<file path="src/rtl/mux2_arbiter_if.sv">
// Request/grant bundle between two agents and the mux2 arbiter.
// master = requesting agents side, slave = arbiter side.
interface mux2_arbiter_if;
    logic req0;
    logic req1;
    logic sel;
    logic gnt0;
    logic gnt1;
    logic path_valid;
    logic busy;

    modport master (
        output req0, req1,
        input  sel, gnt0, gnt1, path_valid, busy
    );

    modport slave (
        input  req0, req1,
        output sel, gnt0, gnt1, path_valid, busy
    );
endinterface

</file>
<file path="src/rtl/mux2_arbiter.sv">
// Round-robin arbiter owning a mux2 sel line, with settle wait after each sel change.
// Optional owner preemption after MAX_HOLD cycles: define MUX2_ARB_PREEMPT_EN.
module mux2_arbiter #(
    parameter int SETTLE_CYCLES = 2,
    parameter int MAX_HOLD      = 8,
    parameter int CNT_W         = 4
) (
    input  logic         clk,
    input  logic         rst_n,
    mux2_arbiter_if.slave bus
);
    localparam logic [1:0] ST_IDLE   = 2'd0;
    localparam logic [1:0] ST_SETTLE = 2'd1;
    localparam logic [1:0] ST_OWN    = 2'd2;
    localparam logic [CNT_W-1:0] SETTLE_INIT =
        (SETTLE_CYCLES > 0) ? CNT_W'(SETTLE_CYCLES - 1) : '0;

    if ((SETTLE_CYCLES >= (1 << CNT_W)) || (MAX_HOLD >= (1 << CNT_W)) || (MAX_HOLD < 1))
    begin : g_bad_cfg
        $error("mux2_arbiter: CNT_W too narrow for SETTLE_CYCLES/MAX_HOLD");
    end

    logic [1:0]       r_state;
    logic             r_sel;
    logic             r_tgt;
    logic             r_last;
    logic             r_gnt0;
    logic             r_gnt1;
    logic             r_pvalid;
    logic             r_busy;
    logic [CNT_W-1:0] r_settle_cnt;

    logic [1:0]       w_state_nxt;
    logic             w_sel_nxt;
    logic             w_tgt_nxt;
    logic             w_last_nxt;
    logic [CNT_W-1:0] w_settle_nxt;
    logic             w_pick;
    logic             w_tgt_req;
    logic             w_release;

    // Tie goes to whoever did not own last; a single requester always wins.
    assign w_pick    = (bus.req0 && bus.req1) ? ~r_last : bus.req1;
    assign w_tgt_req = r_tgt ? bus.req1 : bus.req0;

`ifdef MUX2_ARB_PREEMPT_EN
    logic [CNT_W-1:0] r_hold_cnt;
    logic [CNT_W-1:0] w_hold_nxt;
    logic             w_oth_req;

    assign w_oth_req = r_tgt ? bus.req0 : bus.req1;
    // >= so a competitor arriving after saturation still forces release.
    assign w_release = !w_tgt_req ||
                       (w_oth_req && (r_hold_cnt >= CNT_W'(MAX_HOLD - 1)));
`else
    assign w_release = !w_tgt_req;
`endif

    always_comb begin
        w_state_nxt  = r_state;
        w_sel_nxt    = r_sel;
        w_tgt_nxt    = r_tgt;
        w_last_nxt   = r_last;
        w_settle_nxt = r_settle_cnt;
`ifdef MUX2_ARB_PREEMPT_EN
        w_hold_nxt   = r_hold_cnt;
`endif
        case (r_state)
            ST_IDLE: begin
                if (bus.req0 || bus.req1) begin
                    w_sel_nxt = w_pick;
                    w_tgt_nxt = w_pick;
                    if ((w_pick == r_sel) || (SETTLE_CYCLES == 0)) begin
                        w_state_nxt = ST_OWN;
                        w_last_nxt  = w_pick;
`ifdef MUX2_ARB_PREEMPT_EN
                        w_hold_nxt  = '0;
`endif
                    end else begin
                        w_state_nxt  = ST_SETTLE;
                        w_settle_nxt = SETTLE_INIT;
                    end
                end
            end
            ST_SETTLE: begin
                if (!w_tgt_req) begin
                    w_state_nxt = ST_IDLE;
                end else if (r_settle_cnt == '0) begin
                    w_state_nxt = ST_OWN;
                    w_last_nxt  = r_tgt;
`ifdef MUX2_ARB_PREEMPT_EN
                    w_hold_nxt  = '0;
`endif
                end else begin
                    w_settle_nxt = r_settle_cnt - 1'b1;
                end
            end
            ST_OWN: begin
                if (w_release) begin
                    w_state_nxt = ST_IDLE;
                end
`ifdef MUX2_ARB_PREEMPT_EN
                else if (r_hold_cnt < CNT_W'(MAX_HOLD)) begin
                    w_hold_nxt = r_hold_cnt + 1'b1;
                end
`endif
            end
            default: w_state_nxt = ST_IDLE;
        endcase
    end

    // Outputs are registered from the next-state so they line up with r_state.
    always_ff @(posedge clk or negedge rst_n) begin
        if (!rst_n) begin
            r_state      <= ST_IDLE;
            r_sel        <= 1'b0;
            r_tgt        <= 1'b0;
            r_last       <= 1'b1;
            r_gnt0       <= 1'b0;
            r_gnt1       <= 1'b0;
            r_pvalid     <= 1'b0;
            r_busy       <= 1'b0;
            r_settle_cnt <= '0;
        end else begin
            r_state      <= w_state_nxt;
            r_sel        <= w_sel_nxt;
            r_tgt        <= w_tgt_nxt;
            r_last       <= w_last_nxt;
            r_settle_cnt <= w_settle_nxt;
            r_gnt0       <= (w_state_nxt == ST_OWN) && !w_tgt_nxt;
            r_gnt1       <= (w_state_nxt == ST_OWN) &&  w_tgt_nxt;
            r_pvalid     <= (w_state_nxt == ST_OWN);
            r_busy       <= (w_state_nxt != ST_IDLE);
        end
    end

`ifdef MUX2_ARB_PREEMPT_EN
    always_ff @(posedge clk or negedge rst_n) begin
        if (!rst_n) r_hold_cnt <= '0;
        else        r_hold_cnt <= w_hold_nxt;
    end
`endif

    assign bus.sel        = r_sel;
    assign bus.gnt0       = r_gnt0;
    assign bus.gnt1       = r_gnt1;
    assign bus.path_valid = r_pvalid;
    assign bus.busy       = r_busy;
endmodule

</file>
<file path="src/flat_wrapper.sv">
// flat-port wrapper written by rule: the top's interface ports become plain ports
module mux2_arbiter_flat 
#(
    parameter int SETTLE_CYCLES = 2,
    parameter int MAX_HOLD      = 8,
    parameter int CNT_W         = 4
)
  (clk, rst_n, bus_req0, bus_req1, bus_sel, bus_gnt0, bus_gnt1, bus_path_valid, bus_busy);
  mux2_arbiter_if bus_i ();
  input  logic clk;
  input  logic rst_n;
  input wire logic [$bits(bus_i.req0)-1:0] bus_req0;
  input wire logic [$bits(bus_i.req1)-1:0] bus_req1;
  output wire logic [$bits(bus_i.sel)-1:0] bus_sel;
  output wire logic [$bits(bus_i.gnt0)-1:0] bus_gnt0;
  output wire logic [$bits(bus_i.gnt1)-1:0] bus_gnt1;
  output wire logic [$bits(bus_i.path_valid)-1:0] bus_path_valid;
  output wire logic [$bits(bus_i.busy)-1:0] bus_busy;
  assign bus_i.req0 = bus_req0;
  assign bus_i.req1 = bus_req1;
  assign bus_sel = bus_i.sel;
  assign bus_gnt0 = bus_i.gnt0;
  assign bus_gnt1 = bus_i.gnt1;
  assign bus_path_valid = bus_i.path_valid;
  assign bus_busy = bus_i.busy;
  mux2_arbiter #(.SETTLE_CYCLES(SETTLE_CYCLES), .MAX_HOLD(MAX_HOLD), .CNT_W(CNT_W)) u_core (.clk(clk), .rst_n(rst_n), .bus(bus_i));
endmodule
</file>
<file path="config.mk">
export PLATFORM = ihp-sg13g2
export DESIGN_NAME = mux2_arbiter_flat
export DESIGN_NICKNAME = d
export VERILOG_FILES = /design/src/rtl/mux2_arbiter_if.sv /design/src/rtl/mux2_arbiter.sv /design/src/flat_wrapper.sv
export SDC_FILE = /design/constraint.sdc
export NUM_CORES = 1
export LEC_CHECK = 0
export ABC_AREA = 1
export CAP_MARGIN = 20
export CORE_AREA = 20 20 83 86
export DETAILED_ROUTE_END_ITERATION = 8
export DIE_AREA = 0 0 103 106
export DONT_BUFFER_PORTS = 1
export GPL_ROUTABILITY_DRIVEN = 0
export PLACE_DENSITY_LB_ADDON = 0.15
export SYNTH_ARGS = -nofsm -noshare
export SYNTH_HDL_FRONTEND = slang
export SYNTH_SLANG_ARGS = --single-unit
</file>
<file path="constraint.sdc">
create_clock -name clk -period 0.8 [get_ports clk]
set_input_delay 0.24 -clock clk [delete_from_list [all_inputs] [get_ports clk]]
set_output_delay 0.24 -clock clk [all_outputs]
set_load 0.02 [all_outputs]
</file>
<file path="ihp-sg13g2_excerpts/config.mk">
# Some lines of ihp-sg13g2/config.mk
# The design's config.mk overrides what is set with ?=.
export DONT_USE_CELLS += \
sg13g2_lgcp_1 \
sg13g2_sighold \
sg13g2_slgcp_1 \
sg13g2_dfrbp_2
export MIN_ROUTING_LAYER    ?= Metal2
export MAX_ROUTING_LAYER    ?= Metal5
</file>
<file path="ihp-sg13g2_excerpts/tech.lef">
# Some lines of ihp-sg13g2/lef/sg13g2_tech.lef
LAYER Metal1
  TYPE ROUTING ;
  DIRECTION HORIZONTAL ;
  PITCH 0.42 ;
  WIDTH 0.16 ;
END Metal1
LAYER Metal2
  TYPE ROUTING ;
  DIRECTION VERTICAL ;
  PITCH 0.48 ;
  WIDTH 0.20 ;
END Metal2
LAYER Metal3
  TYPE ROUTING ;
  DIRECTION HORIZONTAL ;
  PITCH 0.42 ;
  WIDTH 0.20 ;
END Metal3
LAYER Metal4
  TYPE ROUTING ;
  DIRECTION VERTICAL ;
  PITCH 0.48 ;
  WIDTH 0.20 ;
END Metal4
LAYER Metal5
  TYPE ROUTING ;
  DIRECTION HORIZONTAL ;
  PITCH 0.42 ;
  WIDTH 0.20 ;
END Metal5
# Some lines of ihp-sg13g2/lef/sg13g2_stdcell.lef
SITE CoreSite
  CLASS CORE ;
  SIZE 0.48 BY 3.78 ;
END CoreSite
</file>
<file path="ihp-sg13g2_excerpts/setRC.tcl">
# Some lines of ihp-sg13g2/setRC.tcl
# kohm/um and pF/um, for estimates until the routed wires are extracted.
set_layer_rc -layer Metal2 -resistance 2.53519E-03 -capacitance 1.69121E-04
set_layer_rc -layer Metal3 -resistance 1.54329E-03 -capacitance 1.82832E-04
set_layer_rc -layer Metal4 -resistance 6.31424E-04 -capacitance 1.66454E-04
set_layer_rc -layer Metal5 -resistance 6.84051E-04 -capacitance 8.57431E-05
set_wire_rc -signal -resistance 2.07259E-03 -capacitance 1.73072E-04
set_wire_rc -clock -resistance 2.48603E-03 -capacitance 1.44812E-04
</file>
<file path="ihp-sg13g2_excerpts/cells.lib">
/* Excerpt of the cell library that the flow read, with its values unchanged. It holds, for a
   selection of cell families, the type with the most total area after synthesis of the first run.
   It also covers part of the worst setup path after layout of the first run. Delay tables are given
   for some arcs of that path. The other tables are samples, cut to their first index points.
   Everything else is left out. */
/* ihp-sg13g2/lib/sg13g2_stdcell_typ_1p20V_25C.lib */
library (sg13g2_stdcell_typ_1p20V_25C) {
  delay_model : table_lookup;
  capacitive_load_unit (1,pf);
  leakage_power_unit : "1pW";
  time_unit : "1ns";
  voltage_unit : "1V";
  nom_temperature : 25;
  nom_voltage : 1.2;
  operating_conditions (sg13g2_stdcell_typ_1p20V_25C) {
    process : 1;
    temperature : 25;
    voltage : 1.2;
  }
  power_lut_template (POWER_7x7ds1) {
    variable_1 : input_transition_time;
    variable_2 : total_output_net_capacitance;
  }
  lu_table_template (TIMING_DELAY_7x7ds1) {
    variable_1 : input_net_transition;
    variable_2 : total_output_net_capacitance;
  }
  power_lut_template (passive_POWER_7x1ds1) {
    variable_1 : input_transition_time;
  }
  cell (sg13g2_a21oi_1) {
    area : 9.072;
    cell_leakage_power : 114.477;
    pin (Y) {
      direction : "output";
      function : "!((A1*A2)+B1)";
    }
    pin (A1) {
      direction : "input";
      capacitance : 0.00301392;
    }
    pin (A2) {
      direction : "input";
      capacitance : 0.00304949;
    }
    pin (B1) {
      direction : "input";
      capacitance : 0.00287829;
    }
  }
  cell (sg13g2_dfrbpq_1) {
    area : 48.9888;
    cell_leakage_power : 510.516;
    pin (Q) {
      direction : "output";
      function : "IQ";
    }
    pin (CLK) {
      direction : "input";
      capacitance : 0.00276968;
      internal_power () {
        rise_power (passive_POWER_7x1ds1) {
          index_1 ("0.0186, 0.0966, 0.174");
          values ( \
            "0.0110468, 0.0106605, 0.0106869" \
          );
        }
      }
    }
    pin (D) {
      direction : "input";
      capacitance : 0.00141962;
    }
    pin (RESET_B) {
      direction : "input";
      capacitance : 0.00508666;
    }
    ff (IQ,IQN) {
      clear : "RESET_B'";
      clocked_on : "CLK";
      next_state : "D";
    }
  }
  cell (sg13g2_nand2_1) {
    area : 7.2576;
    cell_leakage_power : 81.2456;
    pin (Y) {
      direction : "output";
      function : "!(A*B)";
      internal_power () {
        related_pin : "B";
        rise_power (POWER_7x7ds1) {
          index_1 ("0.0186, 0.0966");
          index_2 ("0.001, 0.0234");
          values ( \
            "0.00191815, 0.00206323", \
            "0.00176814, 0.00192937" \
          );
        }
      }
    }
    pin (A) {
      direction : "input";
      capacitance : 0.00288593;
    }
    pin (B) {
      direction : "input";
      capacitance : 0.00297812;
    }
  }
  cell (sg13g2_nand3_1) {
    area : 9.072;
    pin (Y) {
      direction : "output";
      function : "!(A*B*C)";
      timing () {
        related_pin : "B";
        timing_sense : negative_unate;
        timing_type : combinational;
        cell_fall (TIMING_DELAY_7x7ds1) {
          index_1 ("0.0186, 0.0966, 0.174, 0.3294, 0.6408, 1.263, 2.5074");
          index_2 ("0.001, 0.0234, 0.039, 0.0648, 0.108, 0.18, 0.3");
          values ( \
            "0.0533148, 0.188643, 0.281644, 0.435409, 0.692412, 1.12095, 1.83511", \
            "0.0793009, 0.223065, 0.316535, 0.470481, 0.727995, 1.15692, 1.87092", \
            "0.0964369, 0.254611, 0.349713, 0.504202, 0.761771, 1.19054, 1.9057", \
            "0.119542, 0.308527, 0.411013, 0.569884, 0.82877, 1.25777, 1.97299", \
            "0.151558, 0.395689, 0.514605, 0.689952, 0.960926, 1.39386, 2.10871", \
            "0.19783, 0.52577, 0.675432, 0.886294, 1.19177, 1.65365, 2.38264", \
            "0.268195, 0.709684, 0.911292, 1.18024, 1.55747, 2.09096, 2.88425" \
          );
        }
      }
    }
    pin (A) {
      direction : "input";
      capacitance : 0.00287977;
    }
    pin (B) {
      direction : "input";
      capacitance : 0.00300949;
    }
    pin (C) {
      direction : "input";
      capacitance : 0.00297917;
    }
  }
  cell (sg13g2_nor2_2) {
    area : 10.8864;
    pin (Y) {
      direction : "output";
      function : "!(A+B)";
      timing () {
        related_pin : "B";
        timing_sense : negative_unate;
        timing_type : combinational;
        cell_rise (TIMING_DELAY_7x7ds1) {
          index_1 ("0.0186, 0.0966, 0.174, 0.3294, 0.6408, 1.263, 2.5074");
          index_2 ("0.001, 0.0234, 0.039, 0.0648, 0.108, 0.18, 0.3");
          values ( \
            "0.0310609, 0.0993172, 0.144975, 0.219761, 0.344584, 0.552478, 0.899323", \
            "0.0515849, 0.133242, 0.179925, 0.255235, 0.380412, 0.588677, 0.935714", \
            "0.062146, 0.161613, 0.212425, 0.289809, 0.415365, 0.623506, 0.970105", \
            "0.0767924, 0.204997, 0.266687, 0.354271, 0.486423, 0.696637, 1.04305", \
            "0.0960221, 0.26652, 0.346924, 0.456857, 0.612191, 0.839146, 1.19266", \
            "0.121341, 0.34647, 0.454533, 0.599503, 0.797765, 1.07213, 1.46405", \
            "0.153764, 0.45101, 0.594452, 0.790402, 1.05603, 1.41106, 1.90204" \
          );
        }
      }
    }
    pin (A) {
      direction : "input";
      capacitance : 0.00580332;
    }
    pin (B) {
      direction : "input";
      capacitance : 0.00560432;
    }
  }
}
</file>
## Yosys cells after proc, flatten, opt, wreduce, memory -nomap -nowiden

Index checks and enable logic that the tools add are counted.

| cells by class | value |
|---|---|
| div/mod/pow operators | 0 |
| bitwise operators | 1 |
| multipliers | 0 |
| order comparisons | 0 |
| reduce and logical (&&, ||, !) cells | 12 |
| eq/ne operators | 10 |
| muxes and demuxes | 20 |
| add/subtract/negate cells | 1 |
| shift operators | 0 |

Operators by type and width:

| kind | number |
|---|---|
| $mux W4 | 4 |
| $mux W2 | 5 |
| $reduce_and A5 Y1 | 2 |
| $mux W1 | 8 |
| $ne A2 B1 Y1 const B | 4 |
| $pmux W4 S2 | 1 |
| $pmux W2 S3 | 1 |
| $eq A2 B2 Y1 const B | 2 |
| $logic_not A4 Y1 | 1 |
| $ne A2 B2 Y1 const B | 2 |
| $reduce_bool A2 Y1 | 2 |
| $sub A4 B1 Y4 const B | 1 |
| $logic_and A1 B1 Y1 | 3 |
| $eq A2 B1 Y1 const B | 1 |
| $logic_not A2 Y1 | 1 |
| $pmux W1 S2 | 1 |
| $reduce_and A2 Y1 | 1 |
| $eq A1 B1 Y1 | 1 |
| $logic_not A1 Y1 | 1 |
| $logic_or A1 B1 Y1 | 1 |
| $not A1 Y1 | 1 |

| storage, ports and cells | value |
|---|---|
| bits in registers | 13 |
| memories kept | 0 |
| bits in latches | 0 |
| memory bits (read-only) | 0 |
| output and inout bits | 5 |
| bits in writable memories | 0 |

## Logic depth before layout (Yosys ltp)

Gate-level depths: netlist of the first run.

| depth | value |
|---|---|
| depth in word-level cells | 8 |
| depth in mapped cells | 8 |

## Worst setup path before layout of the first run

OpenSTA, ideal clock, no wires.

| path | value |
|---|---|
| path type | register to register |
| start point | reg u_core.r_state[1] |
| end point | reg u_core.r_settle_cnt[0] |
| slack | -0.035 ns |
| required time | 0.682 ns |
| arrival | 0.716 ns |
| period minus slack after synthesis | 0.835 ns |
| stages on the path, launching flop included | 8 |
| cell sequence | dfrbpq_1 -> inv_4 -> nand2_2 -> nor2_2 -> nand3_1 -> nand2_2 -> nand2_1 -> nand2_1 |

| on the way | value |
|---|---|
| word-level cells in the longest chain between the ends | 3 |

RTL lines:

| item | line | text |
|---|---|---|
| from (decl) | mux2_arbiter.sv:23 | `logic [1:0] r_state;` |
| from (signal assigned) | mux2_arbiter.sv:125 | `r_state <= w_state_nxt;` |
| $eq A2 B1 Y1 / $logic_not A2 Y1 (equally long branches) | mux2_arbiter.sv:68 | `case (r_state)` |
| $ne A2 B2 Y1 (no line) (tied with other cells) | -- |  |
| $reduce_and A5 Y1 (no line) | -- |  |
| to (signal assigned) | mux2_arbiter.sv:129 | `r_settle_cnt <= w_settle_nxt;` |
| to (decl) | mux2_arbiter.sv:31 | `logic [CNT_W-1:0] r_settle_cnt;` |

Parallel ways exist; a longest one is shown, timed or not.
A chain may end at the register's enable or synchronous reset.

## Worst setup path after layout of the first run

| path | value |
|---|---|
| start point | reg u_core.r_settle_cnt[0] |
| end point | reg u_core.r_gnt1 (netlist: u_core.bus.gnt1) |

| on the way | value |
|---|---|
| word-level cells in the longest chain between the ends | 6 |

RTL lines:

| item | line | text |
|---|---|---|
| $logic_not A4 Y1 | mux2_arbiter.sv:88 | `end else if (r_settle_cnt == '0) begin` |
| $mux W2 | mux2_arbiter.sv:88 |  |
| $mux W2 | mux2_arbiter.sv:86 | `if (!w_tgt_req) begin` |
| $pmux W2 S3 | mux2_arbiter.sv:68 |  |
| $eq A2 B2 Y1 | mux2_arbiter.sv:131 | `r_gnt1 <= (w_state_nxt == ST_OWN) && w_tgt_nxt;` |
| $logic_and A1 B1 Y1 | mux2_arbiter.sv:131 |  |
| to (signal assigned) | mux2_arbiter.sv:131 |  |
| to (decl) | mux2_arbiter.sv:28 | `logic r_gnt1;` |

No other way between the ends.

## The excerpt's cells in the synthesized netlist of the first run

Instances and area:

| cell type | number | area of all instances (µm²) |
|---|---|---|
| dfrbpq_1 | 12 | 587.9 |
| nand2_1 | 19 | 137.9 |
| nand3_1 | 11 | 99.8 |
| a21oi_1 | 5 | 45.4 |
| nor2_2 | 2 | 21.8 |
| other types (11) | 29 | 255.8 |
| total | 78 | 1148.5 |

## Worst setup path after layout of the first run, arc by arc

Loads are pin plus wire capacitance. Wire resistance can move a delay away from a plain table lookup.

| launch | value |
|---|---|
| path type | register to register |
| launch clock arrival | 0.1750 ns |

Arc by arc:

| cell type | pins | edges | wire delay to the input (ns) | input transition (ns) | output load (pF) | arc delay (ns) |
|---|---|---|---|---|---|---|
| dfrbpq_1 | CLK -> Q | rise -> fall | 0.0000 | 0.0816 | 0.0096 | 0.2057 |
| nor2_2 | B -> Y | fall -> rise | 0.0001 | 0.0381 | 0.0072 | 0.0562 |
| nand3_1 | B -> Y | rise -> fall | 0.0000 | 0.0494 | 0.0137 | 0.1421 |
| nand2b_2 | A_N -> Y | fall -> fall | 0.0002 | 0.1331 | 0.0166 | 0.1702 |
| nand2_2 | B -> Y | fall -> rise | 0.0002 | 0.0690 | 0.0072 | 0.0507 |
| nor2b_2 | A -> Y | rise -> fall | 0.0001 | 0.0371 | 0.0226 | 0.0538 |
| nor2_1 | B -> Y | fall -> rise | 0.0002 | 0.0519 | 0.0019 | 0.0509 |

| at the end point | value |
|---|---|
| arrival | 0.9054 ns |
| required time | 0.8490 ns |
| slack | -0.0563 ns |

==> results of run 1 <==
==> what timing repair did <==
| item | in CTS | in global routing |
|---|---|---|
| hold endpoints to repair | 0 | 0 |
| pin swaps | 6 | 9 |
| setup buffers | 0 | 1 |
| resized for setup | 6 | 9 |
| gates cloned | 0 | 0 |
| endpoints found under the setup margin | 11 | 12 |
==> stage by stage <==
stage	total power, mW	hold slack (ps)
5_1_grt	2.68	137
6_report	2.51	153
3_3_place_gp	2.23	340
2_1_floorplan	1.86	286
4_1_cts	2.47	149
3_5_place_dp	2.22	344
==> worst max-delay path, stage by stage, from the launching register on <==
cell,delay (ps)
sg13g2_dfrbpq_1,210
sg13g2_nor2_2,60
sg13g2_nand3_1,140
sg13g2_nand2b_2,170
sg13g2_nand2_2,50
sg13g2_nor2b_2,50
sg13g2_nor2_1,50
==> flip-flops by register name, indices dropped and copies added (netlist names) <==
signal and cells:
u_core.r_settle_cnt 4, u_core.bus.gnt0 1, u_core.bus.gnt1 1, u_core.r_last 1, u_core.bus.busy 1, u_core.r_tgt 1
u_core.bus.sel 1, u_core.r_state 2
==> kinds of logic (layout without fill, tap and decap cells) <==
logic type             count (synthesis)  after routing  synth area share, %
buffers and inverters                 10             41                 6.48
flip-flops                            12             12                 51.2
AO/OA/AOI/OAI                          7              7                 5.85
XOR/XNOR                               1              1                 1.26
AND/OR/NAND/NOR                       48             48                 35.2
==> where the power goes <==
group          switching, mW  internal, mW  total [mW]
Sequential             0.138          1.17        1.31
Clock                  0.130        0.0892       0.220
Combinational          0.533         0.449       0.982
==> metal layers <==
layer | part of all wire [%] | vias to the layer above
Metal5 | 0 | -
Metal4 | 0.098 | 0
Metal3 | 46 | 2
Metal2 | 54 | 245
Metal1 | - | 317
==> layout make-up <==
type	instances	area, µm²	area share, %
repair buffers	27	207	14.3
multi-input cells	56	532	36.9
clock buffers	4	34.5	2.39
inverters	10	76.2	5.28
flip-flops and latches	12	593	41.1
==> cells in the mapped netlist (all sizes together) <==
cell / number
nor2: 8
nor2b: 1
nand2b: 3
nand3: 11
nand2: 25
xor2: 1
dfrbpq: 12
a21oi: 5
o21ai: 1
inv: 10
a21o: 1
==> worst paths after layout <==
| kind | cells after the start | slack [ps] | endpoint | startpoint |
|---|---|---|---|---|
| hold reg to reg | 1 | 360 | u_core.bus.sel | u_core.bus.sel |
| hold / removal | 0 | 150 | u_core.r_tgt | rst_n |
| min in group clk | 1 | 360 | u_core.bus.sel | u_core.bus.sel |
| setup reg to reg | 6 | -60 | u_core.bus.gnt1 | u_core.r_settle_cnt[0] |
| max in group asynchronous | 0 | 610 | u_core.r_last | rst_n |
| setup / recovery | 6 | -60 | u_core.bus.gnt1 | u_core.r_settle_cnt[0] |
==> run summary, run 1 <==
* first-pass GRT wire length: 3280 µm
* overflow left after global routing: 0
* count of buffers inserted at the top-level ports: 0
* Setup CP Type: reg2reg
* ports placed on the boundary: 9
* core area: 3770 µm²
* final hold violations: 0
* width of the chip: 103 µm
* diode count: 0
* final non-filler cell total: 109
* remaining routing DRC violations: 0
* num tapcells: 0
* final sum of negative setup slack: -389 ps
* commonest non-fill, non-tap cells in the layout: sg13g2_buf_1, sg13g2_nand2_1, sg13g2_nand2_2, sg13g2_nand3_1, sg13g2_dfrbpq_1
* Area Growth Syn to Fin: 25.6%
* largest net degree at the start of global routing: 13
* Design Area, Final: 1440 µm²
* Die Outline Area: 10900 µm²
* Post-Syn Area per Cell: 14.7 µm²
* via count of the first global-routing pass: 596
* endpoint required time on the critical path: 850 ps
* number of setup violations in the final report: 10
* antenna violations before repair: 0
* fraction of layout instances using a drive strength above 1: 29.4%
* DPL Wire Length: 1510 µm
* total routed wire length on the Metal2 layer: 1100 µm
* total cell area at the placement stage: 1350 µm²
* overall global routing resource usage: 2.86%
* number of buffers created by CTS: 3
* Yosys cell types: 16
* fraction of the yosys area taken by sequential cells: 51.2%
* maximum buffer depth of the clock tree: 2
* insertion delay to the later sink of the worst-skew pair: 180 ps
* clock root buffer: sg13g2_buf_2
* Filler Cells Inserted: 271
* startpoint type of the worst setup path: register
* maximum fanout count along the critical path: 4
* hold-fix buffers at CTS: 0
* Synth Warn #: 1
* violations in the final reports: negative setup slack
* Post-Synthesis Net Count: 82
* most common cell after layout, fill and taps aside: sg13g2_buf_1
* final period demand of the worst path: 856 ps
* clk sinks: 12
* register bit total from synthesis: 12
* total power divided by cell area: 1740 nW/µm²
* Crit. End Element: register
* worst IR drop on VDD: 11.6 mV
* CTS tree: done
* slew margin rel.: 94.7%
* total standard cell area after synthesis: 1150 µm²
* global-route Metal4 utilization: 0%
* fraction of synthesized cell area taken by the top area cell type: 51.2%
* minimum setup slack in the final design: -56.3 ps
* classification of the worst-slack hold path: in2async
* initial standard-cell utilization of the core: 30.4%
* utilization of the core after routing: 38.2%
* Starting DRT DRC Count: 35
* leakage power: 146 nW
* global routing Metal3 resource utilization: 4.64%
* sum of Metal4 wire segment lengths after detailed routing: 2 µm
* Arrival @ worst endpoint: 910 ps
* Period Utilization, post-route: 107%
* status: complete, but fails checks
* maximum achievable frequency: 1170 MHz
* Final ANT Viol Nets: 0
* worst-margin pin slew: 133 ps
* Final Max Tran Viols: 0
* H-tree depth: 1
* Synth area leaders: sg13g2_dfrbpq_1, sg13g2_nand2_1, sg13g2_nand3_1
* max-fanout violation count: 0
* post-DR vias/cell: 5.17
* routed via count: 564
* Placed Cells: 104
* Post-layout nets: 114
* setup skew after layout: 13.2 ps
* Cell Rows: 16
* number of maximum-capacitance violations: 0
* first-pass iteration count of the detailed router: 2
* post-place setup slack: -114 ps
* global-route track usage on Metal2: 7.17%
* most congested layer reported by global routing: Metal2
* average wire per standard cell: 18.7 µm
* Post-Route WL: 2040 µm
* clock-pin transition on the worst setup and hold timing paths: 80 ps
* RSZ-0062 raised after global routing: yes
* top cell type by total area after synthesis: sg13g2_dfrbpq_1
* Vert. Die Dim: 106 µm
* Detail Route Metal3 WL: 939 µm
* number of standard cells after synthesis: 78
Power figures use the tool's default switching activity.
==> inputs of run 2 (changes only) <==
--- a/config.mk
+++ b/config.mk
@@ -13,6 +13,7 @@
 export DONT_BUFFER_PORTS = 1
 export GPL_ROUTABILITY_DRIVEN = 0
 export PLACE_DENSITY_LB_ADDON = 0.15
+export SKIP_LAST_GASP = 1
 export SYNTH_ARGS = -nofsm -noshare
 export SYNTH_HDL_FRONTEND = slang
 export SYNTH_SLANG_ARGS = --single-unit
==> run summary, run 2 (same netlist as run 1, synthesis figures left out) <==
* commonest non-fill, non-tap cells in the layout: sg13g2_buf_1, sg13g2_nand2_1, sg13g2_nand3_1, sg13g2_dfrbpq_1, sg13g2_nand2_2
* leakage power: 147 nW
* overflow left after global routing: 0
* setup skew after layout: 10.4 ps
* CTS tree: done
* insertion delay to the later sink of the worst-skew pair: 170 ps
* flip-flop count of the largest register after layout: 4
* violations in the final reports: negative setup slack
* number of cells on the worst reg-to-reg path: 6
* final hold violations: 0
* final period demand of the worst path: 859 ps
* endpoint required time on the critical path: 850 ps
* width of the chip: 103 µm
* worst setup path startpoint: u_core.r_settle_cnt[0]
* largest net degree at the start of global routing: 13
* num tapcells: 0
* maximum fanout count along the critical path: 4
* remaining routing DRC violations: 0
* number of setup violations in the final report: 9
* post-DR vias/cell: 5.20
* worst IR drop on VDD: 11.5 mV
* sum of Metal4 wire segment lengths after detailed routing: 9 µm
* final non-filler cell total: 109
* H-tree depth: 1
* diode count: 0
* Placed Cells: 104
* Detail Route Metal3 WL: 928 µm
* most common cell after layout, fill and taps aside: sg13g2_buf_1
* worst-margin pin slew: 138 ps
* Most flops, register: u_core.r_settle_cnt
* maximum buffer depth of the clock tree: 2
* Arrival @ worst endpoint: 910 ps
* DPL Wire Length: 1510 µm
* fraction of layout instances using a drive strength above 1: 24.8%
* average wire per standard cell: 18.4 µm
* first-pass GRT wire length: 3280 µm
* via count of the first global-routing pass: 597
* Period Utilization, post-route: 107%
* Cell Rows: 16
* Post-Route WL: 2010 µm
* Starting DRT DRC Count: 20
* Area Growth Syn to Fin: 24.0%
* clock-pin transition on the worst setup and hold timing paths: 80 ps
* antenna violations before repair: 0
* total power divided by cell area: 1750 nW/µm²
* FF-to-FF Start: u_core.r_settle_cnt[0]
* Setup CP Type: reg2reg
* startpoint type of the worst setup path: register
* Final Max Tran Viols: 0
* classification of the worst-slack hold path: in2async
* routed via count: 567
* Post-layout nets: 114
* worst hold slack across all endpoints: 157 ps
* Vert. Die Dim: 106 µm
* clk sinks: 12
* largest registers: u_core.r_settle_cnt (4), u_core.r_state (2)
* ports placed on the boundary: 9
* count of buffers inserted at the top-level ports: 0
* overall global routing resource usage: 2.85%
* max-fanout violation count: 0
* slew margin rel.: 94.5%
* minimum setup slack in the final design: -59.3 ps
* number of maximum-capacitance violations: 0
* Final ANT Viol Nets: 0
* core area: 3770 µm²
* initial standard-cell utilization of the core: 30.4%
* maximum achievable frequency: 1160 MHz
* status: complete, but fails checks
* first-pass iteration count of the detailed router: 2
* RSZ-0062 raised after global routing: yes
* number of buffers created by CTS: 3
* Crit. End Element: register
* total routed wire length on the Metal2 layer: 1070 µm
* hold-fix buffers at CTS: 0
* utilization of the core after routing: 37.7%
* clock root buffer: sg13g2_buf_2
* Die Outline Area: 10900 µm²
[run 2: what timing repair did]
item                                    in CTS  in global routing
gates cloned                                 0                  0
pin swaps                                    6                  6
setup buffers                                0                  1
endpoints found under the setup margin      11                 12
gates resized for setup                      4                  6
[run 2: worst paths after layout]
| kind | to | slack (ps) |
|---|---|---|
| worst min register to register | u_core.bus.sel | 360 |
| min in group clk | u_core.bus.sel | 360 |
| worst max-delay path | u_core.bus.gnt1 | -60 |
| worst max register to register | u_core.bus.gnt1 | -60 |
| max in group asynchronous | u_core.r_last | 610 |
| worst min-delay path | u_core.r_tgt | 160 |
[run 2: final cells by class]
type | instances | area [µm²]
Inverter | 10 | 74.4
Fill cell | 269 | 2350
Timing Repair Buffer | 27 | 207
Sequential cell | 12 | 593
Multi-Input combinational cell | 56 | 515
Clock buffer | 4 | 34.5
[run 2: layer usage]
layer,vias to the layer above,share of wire [%],GRT usage (%)
Metal3,2,46,4.64
Metal4,0,0.45,0
Metal5,-,0,0
Metal1,317,-,-
Metal2,248,53,7.13
[run 2: critical path, cell delays in order, from the launching register on]
cell and delay (ps):
sg13g2_dfrbpq_1 200, sg13g2_nor2_2 60, sg13g2_nand3_1 140, sg13g2_nand2b_2 170, sg13g2_nand2_2 50, sg13g2_nor2b_2 50
sg13g2_nor2_1 50
[run 2: through the flow]
step                power, mW  area [µm²]  setup TNS (ps)  setup slack (ps)
floorplan                1.86        1150           -22.1             -5.52
global placement         2.23        1350            -517              -101
detailed placement       2.22        1350            -567              -114
CTS                      2.46        1390            -466             -81.9
global route             2.66        1420           -1070              -135
finish                   2.49        1420            -352             -59.3
[run 2: power by group]
part           internal, mW  switching (mW)
Combinational         0.443           0.515
Sequential             1.18           0.137
Clock                0.0891           0.127
==> inputs of run 3 (changes only) <==
--- a/config.mk
+++ b/config.mk
@@ -13,7 +13,9 @@
 export DONT_BUFFER_PORTS = 1
 export GPL_ROUTABILITY_DRIVEN = 0
 export PLACE_DENSITY_LB_ADDON = 0.15
+export REMOVE_ABC_BUFFERS = 1
 export SKIP_LAST_GASP = 1
 export SYNTH_ARGS = -nofsm -noshare
 export SYNTH_HDL_FRONTEND = slang
 export SYNTH_SLANG_ARGS = --single-unit
+export TNS_END_PERCENT = 1
==> run summary, run 3 (same netlist as run 1, synthesis figures left out) <==
* number of setup violations in the final report: 12
* Most flops, register: u_core.r_settle_cnt
* remaining routing DRC violations: 0
* initial standard-cell utilization of the core: 30.4%
* core area: 3770 µm²
* average wire per standard cell: 19.5 µm
* top routing layer used: Metal4
* Final ANT Viol Nets: 0
* maximum buffer depth of the clock tree: 2
* slew margin rel.: 94.8%
* total routed wire length on the Metal2 layer: 1150 µm
* largest net degree at the start of global routing: 13
* antenna violations before repair: 0
* total power: 2.47 mW
* maximum fanout count along the critical path: 4
* status: complete, but fails checks
* Post-layout nets: 111
* total power divided by cell area: 1770 nW/µm²
* insertion delay to the later sink of the worst-skew pair: 180 ps
* classification of the worst-slack hold path: in2async
* final period demand of the worst path: 852 ps
* number of buffers inserted by post-CTS setup repair: 0
* max-fanout violation count: 0
* Crit. End Element: register
* RSZ-0062 raised after global routing: yes
* ports placed on the boundary: 9
* Setup CP Type: reg2reg
* CTS tree: done
* fraction of layout instances using a drive strength above 1: 23.8%
* sum of Metal4 wire segment lengths after detailed routing: 6 µm
* largest registers: u_core.r_settle_cnt (4), u_core.r_state (2)
* num tapcells: 0
* post-DR vias/cell: 5.37
* Area Growth Syn to Fin: 21.5%
* routed via count: 564
* Period Utilization, post-route: 106%
* Vert. Die Dim: 106 µm
* width of the chip: 103 µm
* overflow left after global routing: 0
* clock root buffer: sg13g2_buf_2
* endpoint required time on the critical path: 870 ps
* commonest non-fill, non-tap cells in the layout: sg13g2_buf_1, sg13g2_nand2_1, sg13g2_nand2_2, sg13g2_nand3_1, sg13g2_dfrbpq_1
* leakage power: 154 nW
* DPL Wire Length: 1580 µm
* maximum achievable frequency: 1170 MHz
* overall global routing resource usage: 2.88%
* Arrival @ worst endpoint: 920 ps
* number of maximum-capacitance violations: 0
* Starting DRT DRC Count: 25
* number of buffers created by CTS: 3
* Post-Route WL: 2050 µm
* clk sinks: 12
* Cell Rows: 16
* first-pass iteration count of the detailed router: 4
* H-tree depth: 1
* final hold violations: 0
* violations in the final reports: negative setup slack
* most common cell after layout, fill and taps aside: sg13g2_buf_1
* Final Max Tran Viols: 0
* Detail Route Metal3 WL: 894 µm
* worst IR drop on VDD: 8.49 mV
* startpoint type of the worst setup path: register
* setup skew after layout: 11.6 ps
* flip-flop count of the largest register after layout: 4
* utilization of the core after routing: 37.0%
* worst-margin pin slew: 130 ps
* diode count: 0
* clock-pin transition on the worst setup and hold timing paths: 80 ps
* minimum setup slack in the final design: -51.8 ps
* first-pass GRT wire length: 3330 µm
* via count of the first global-routing pass: 562
* count of buffers inserted at the top-level ports: 0
* Die Outline Area: 10900 µm²
[run 3: cell count changes in the layout (fill, tap and decap cells not counted), sizes merged]
cell and change:
buf -4
[run 3: critical path, cell delays in order (launching register included)]
cell,delay (ps)
sg13g2_dfrbpq_2,240
sg13g2_nand2_2,70
sg13g2_buf_1,100
sg13g2_inv_1,80
sg13g2_nor2_1,60
sg13g2_a21oi_1,100
sg13g2_nand2_1,70
sg13g2_nand2_1,30
[run 3: final timing paths]
kind,from,endpoint,slack (ps),cells past startpoint
worst max-delay path,u_core.r_state[0],u_core.r_last,-50,7
worst min-delay path,rst_n,u_core.bus.gnt0,150,0
worst max register to register,u_core.r_state[0],u_core.r_last,-50,7
worst min register to register,u_core.bus.sel,u_core.bus.sel,370,1
max in group asynchronous,rst_n,u_core.r_state[0],620,0
min in group clk,u_core.bus.sel,u_core.bus.sel,370,1
[run 3: timing repair]
action	CTS	global route
gates resized for setup	3	6
endpoints found under the hold margin	0	0
hold buffers	0	0
setup endpoints to repair	13	14
pin swaps	5	3
[run 3: layout make-up]
cell class | instances | area, µm²
sequential | 12 | 591
multi-input combinational | 56 | 513
clock buffer | 3 | 27.2
fill | 254 | 2380
inverter | 10 | 74.4
timing repair buffer | 24 | 189
[run 3: layer usage]
metal | vias to the layer above | track usage, %
Metal1 | 313 | -
Metal2 | 247 | 6.99
Metal3 | 4 | 4.84
Metal4 | 0 | 0
Metal5 | - | 0
[run 3: through the flow]
step	area (µm²)	setup slack [ps]	setup TNS, ps	std cells	hold slack, ps
final	1400	-51.8	-317	105	151
after CTS	1380	-53.0	-455	105	151
after global routing	1400	-142	-1440	105	135
after detailed placement	1340	-83.5	-648	102	342
after floorplan	1150	-34.6	-169	78	286
after global placement	1340	-76.2	-445	102	338
[run 3: report_power, final]
group          switching (mW)  internal, mW
clock                   0.134        0.0756
sequential              0.144          1.17
combinational           0.521         0.426
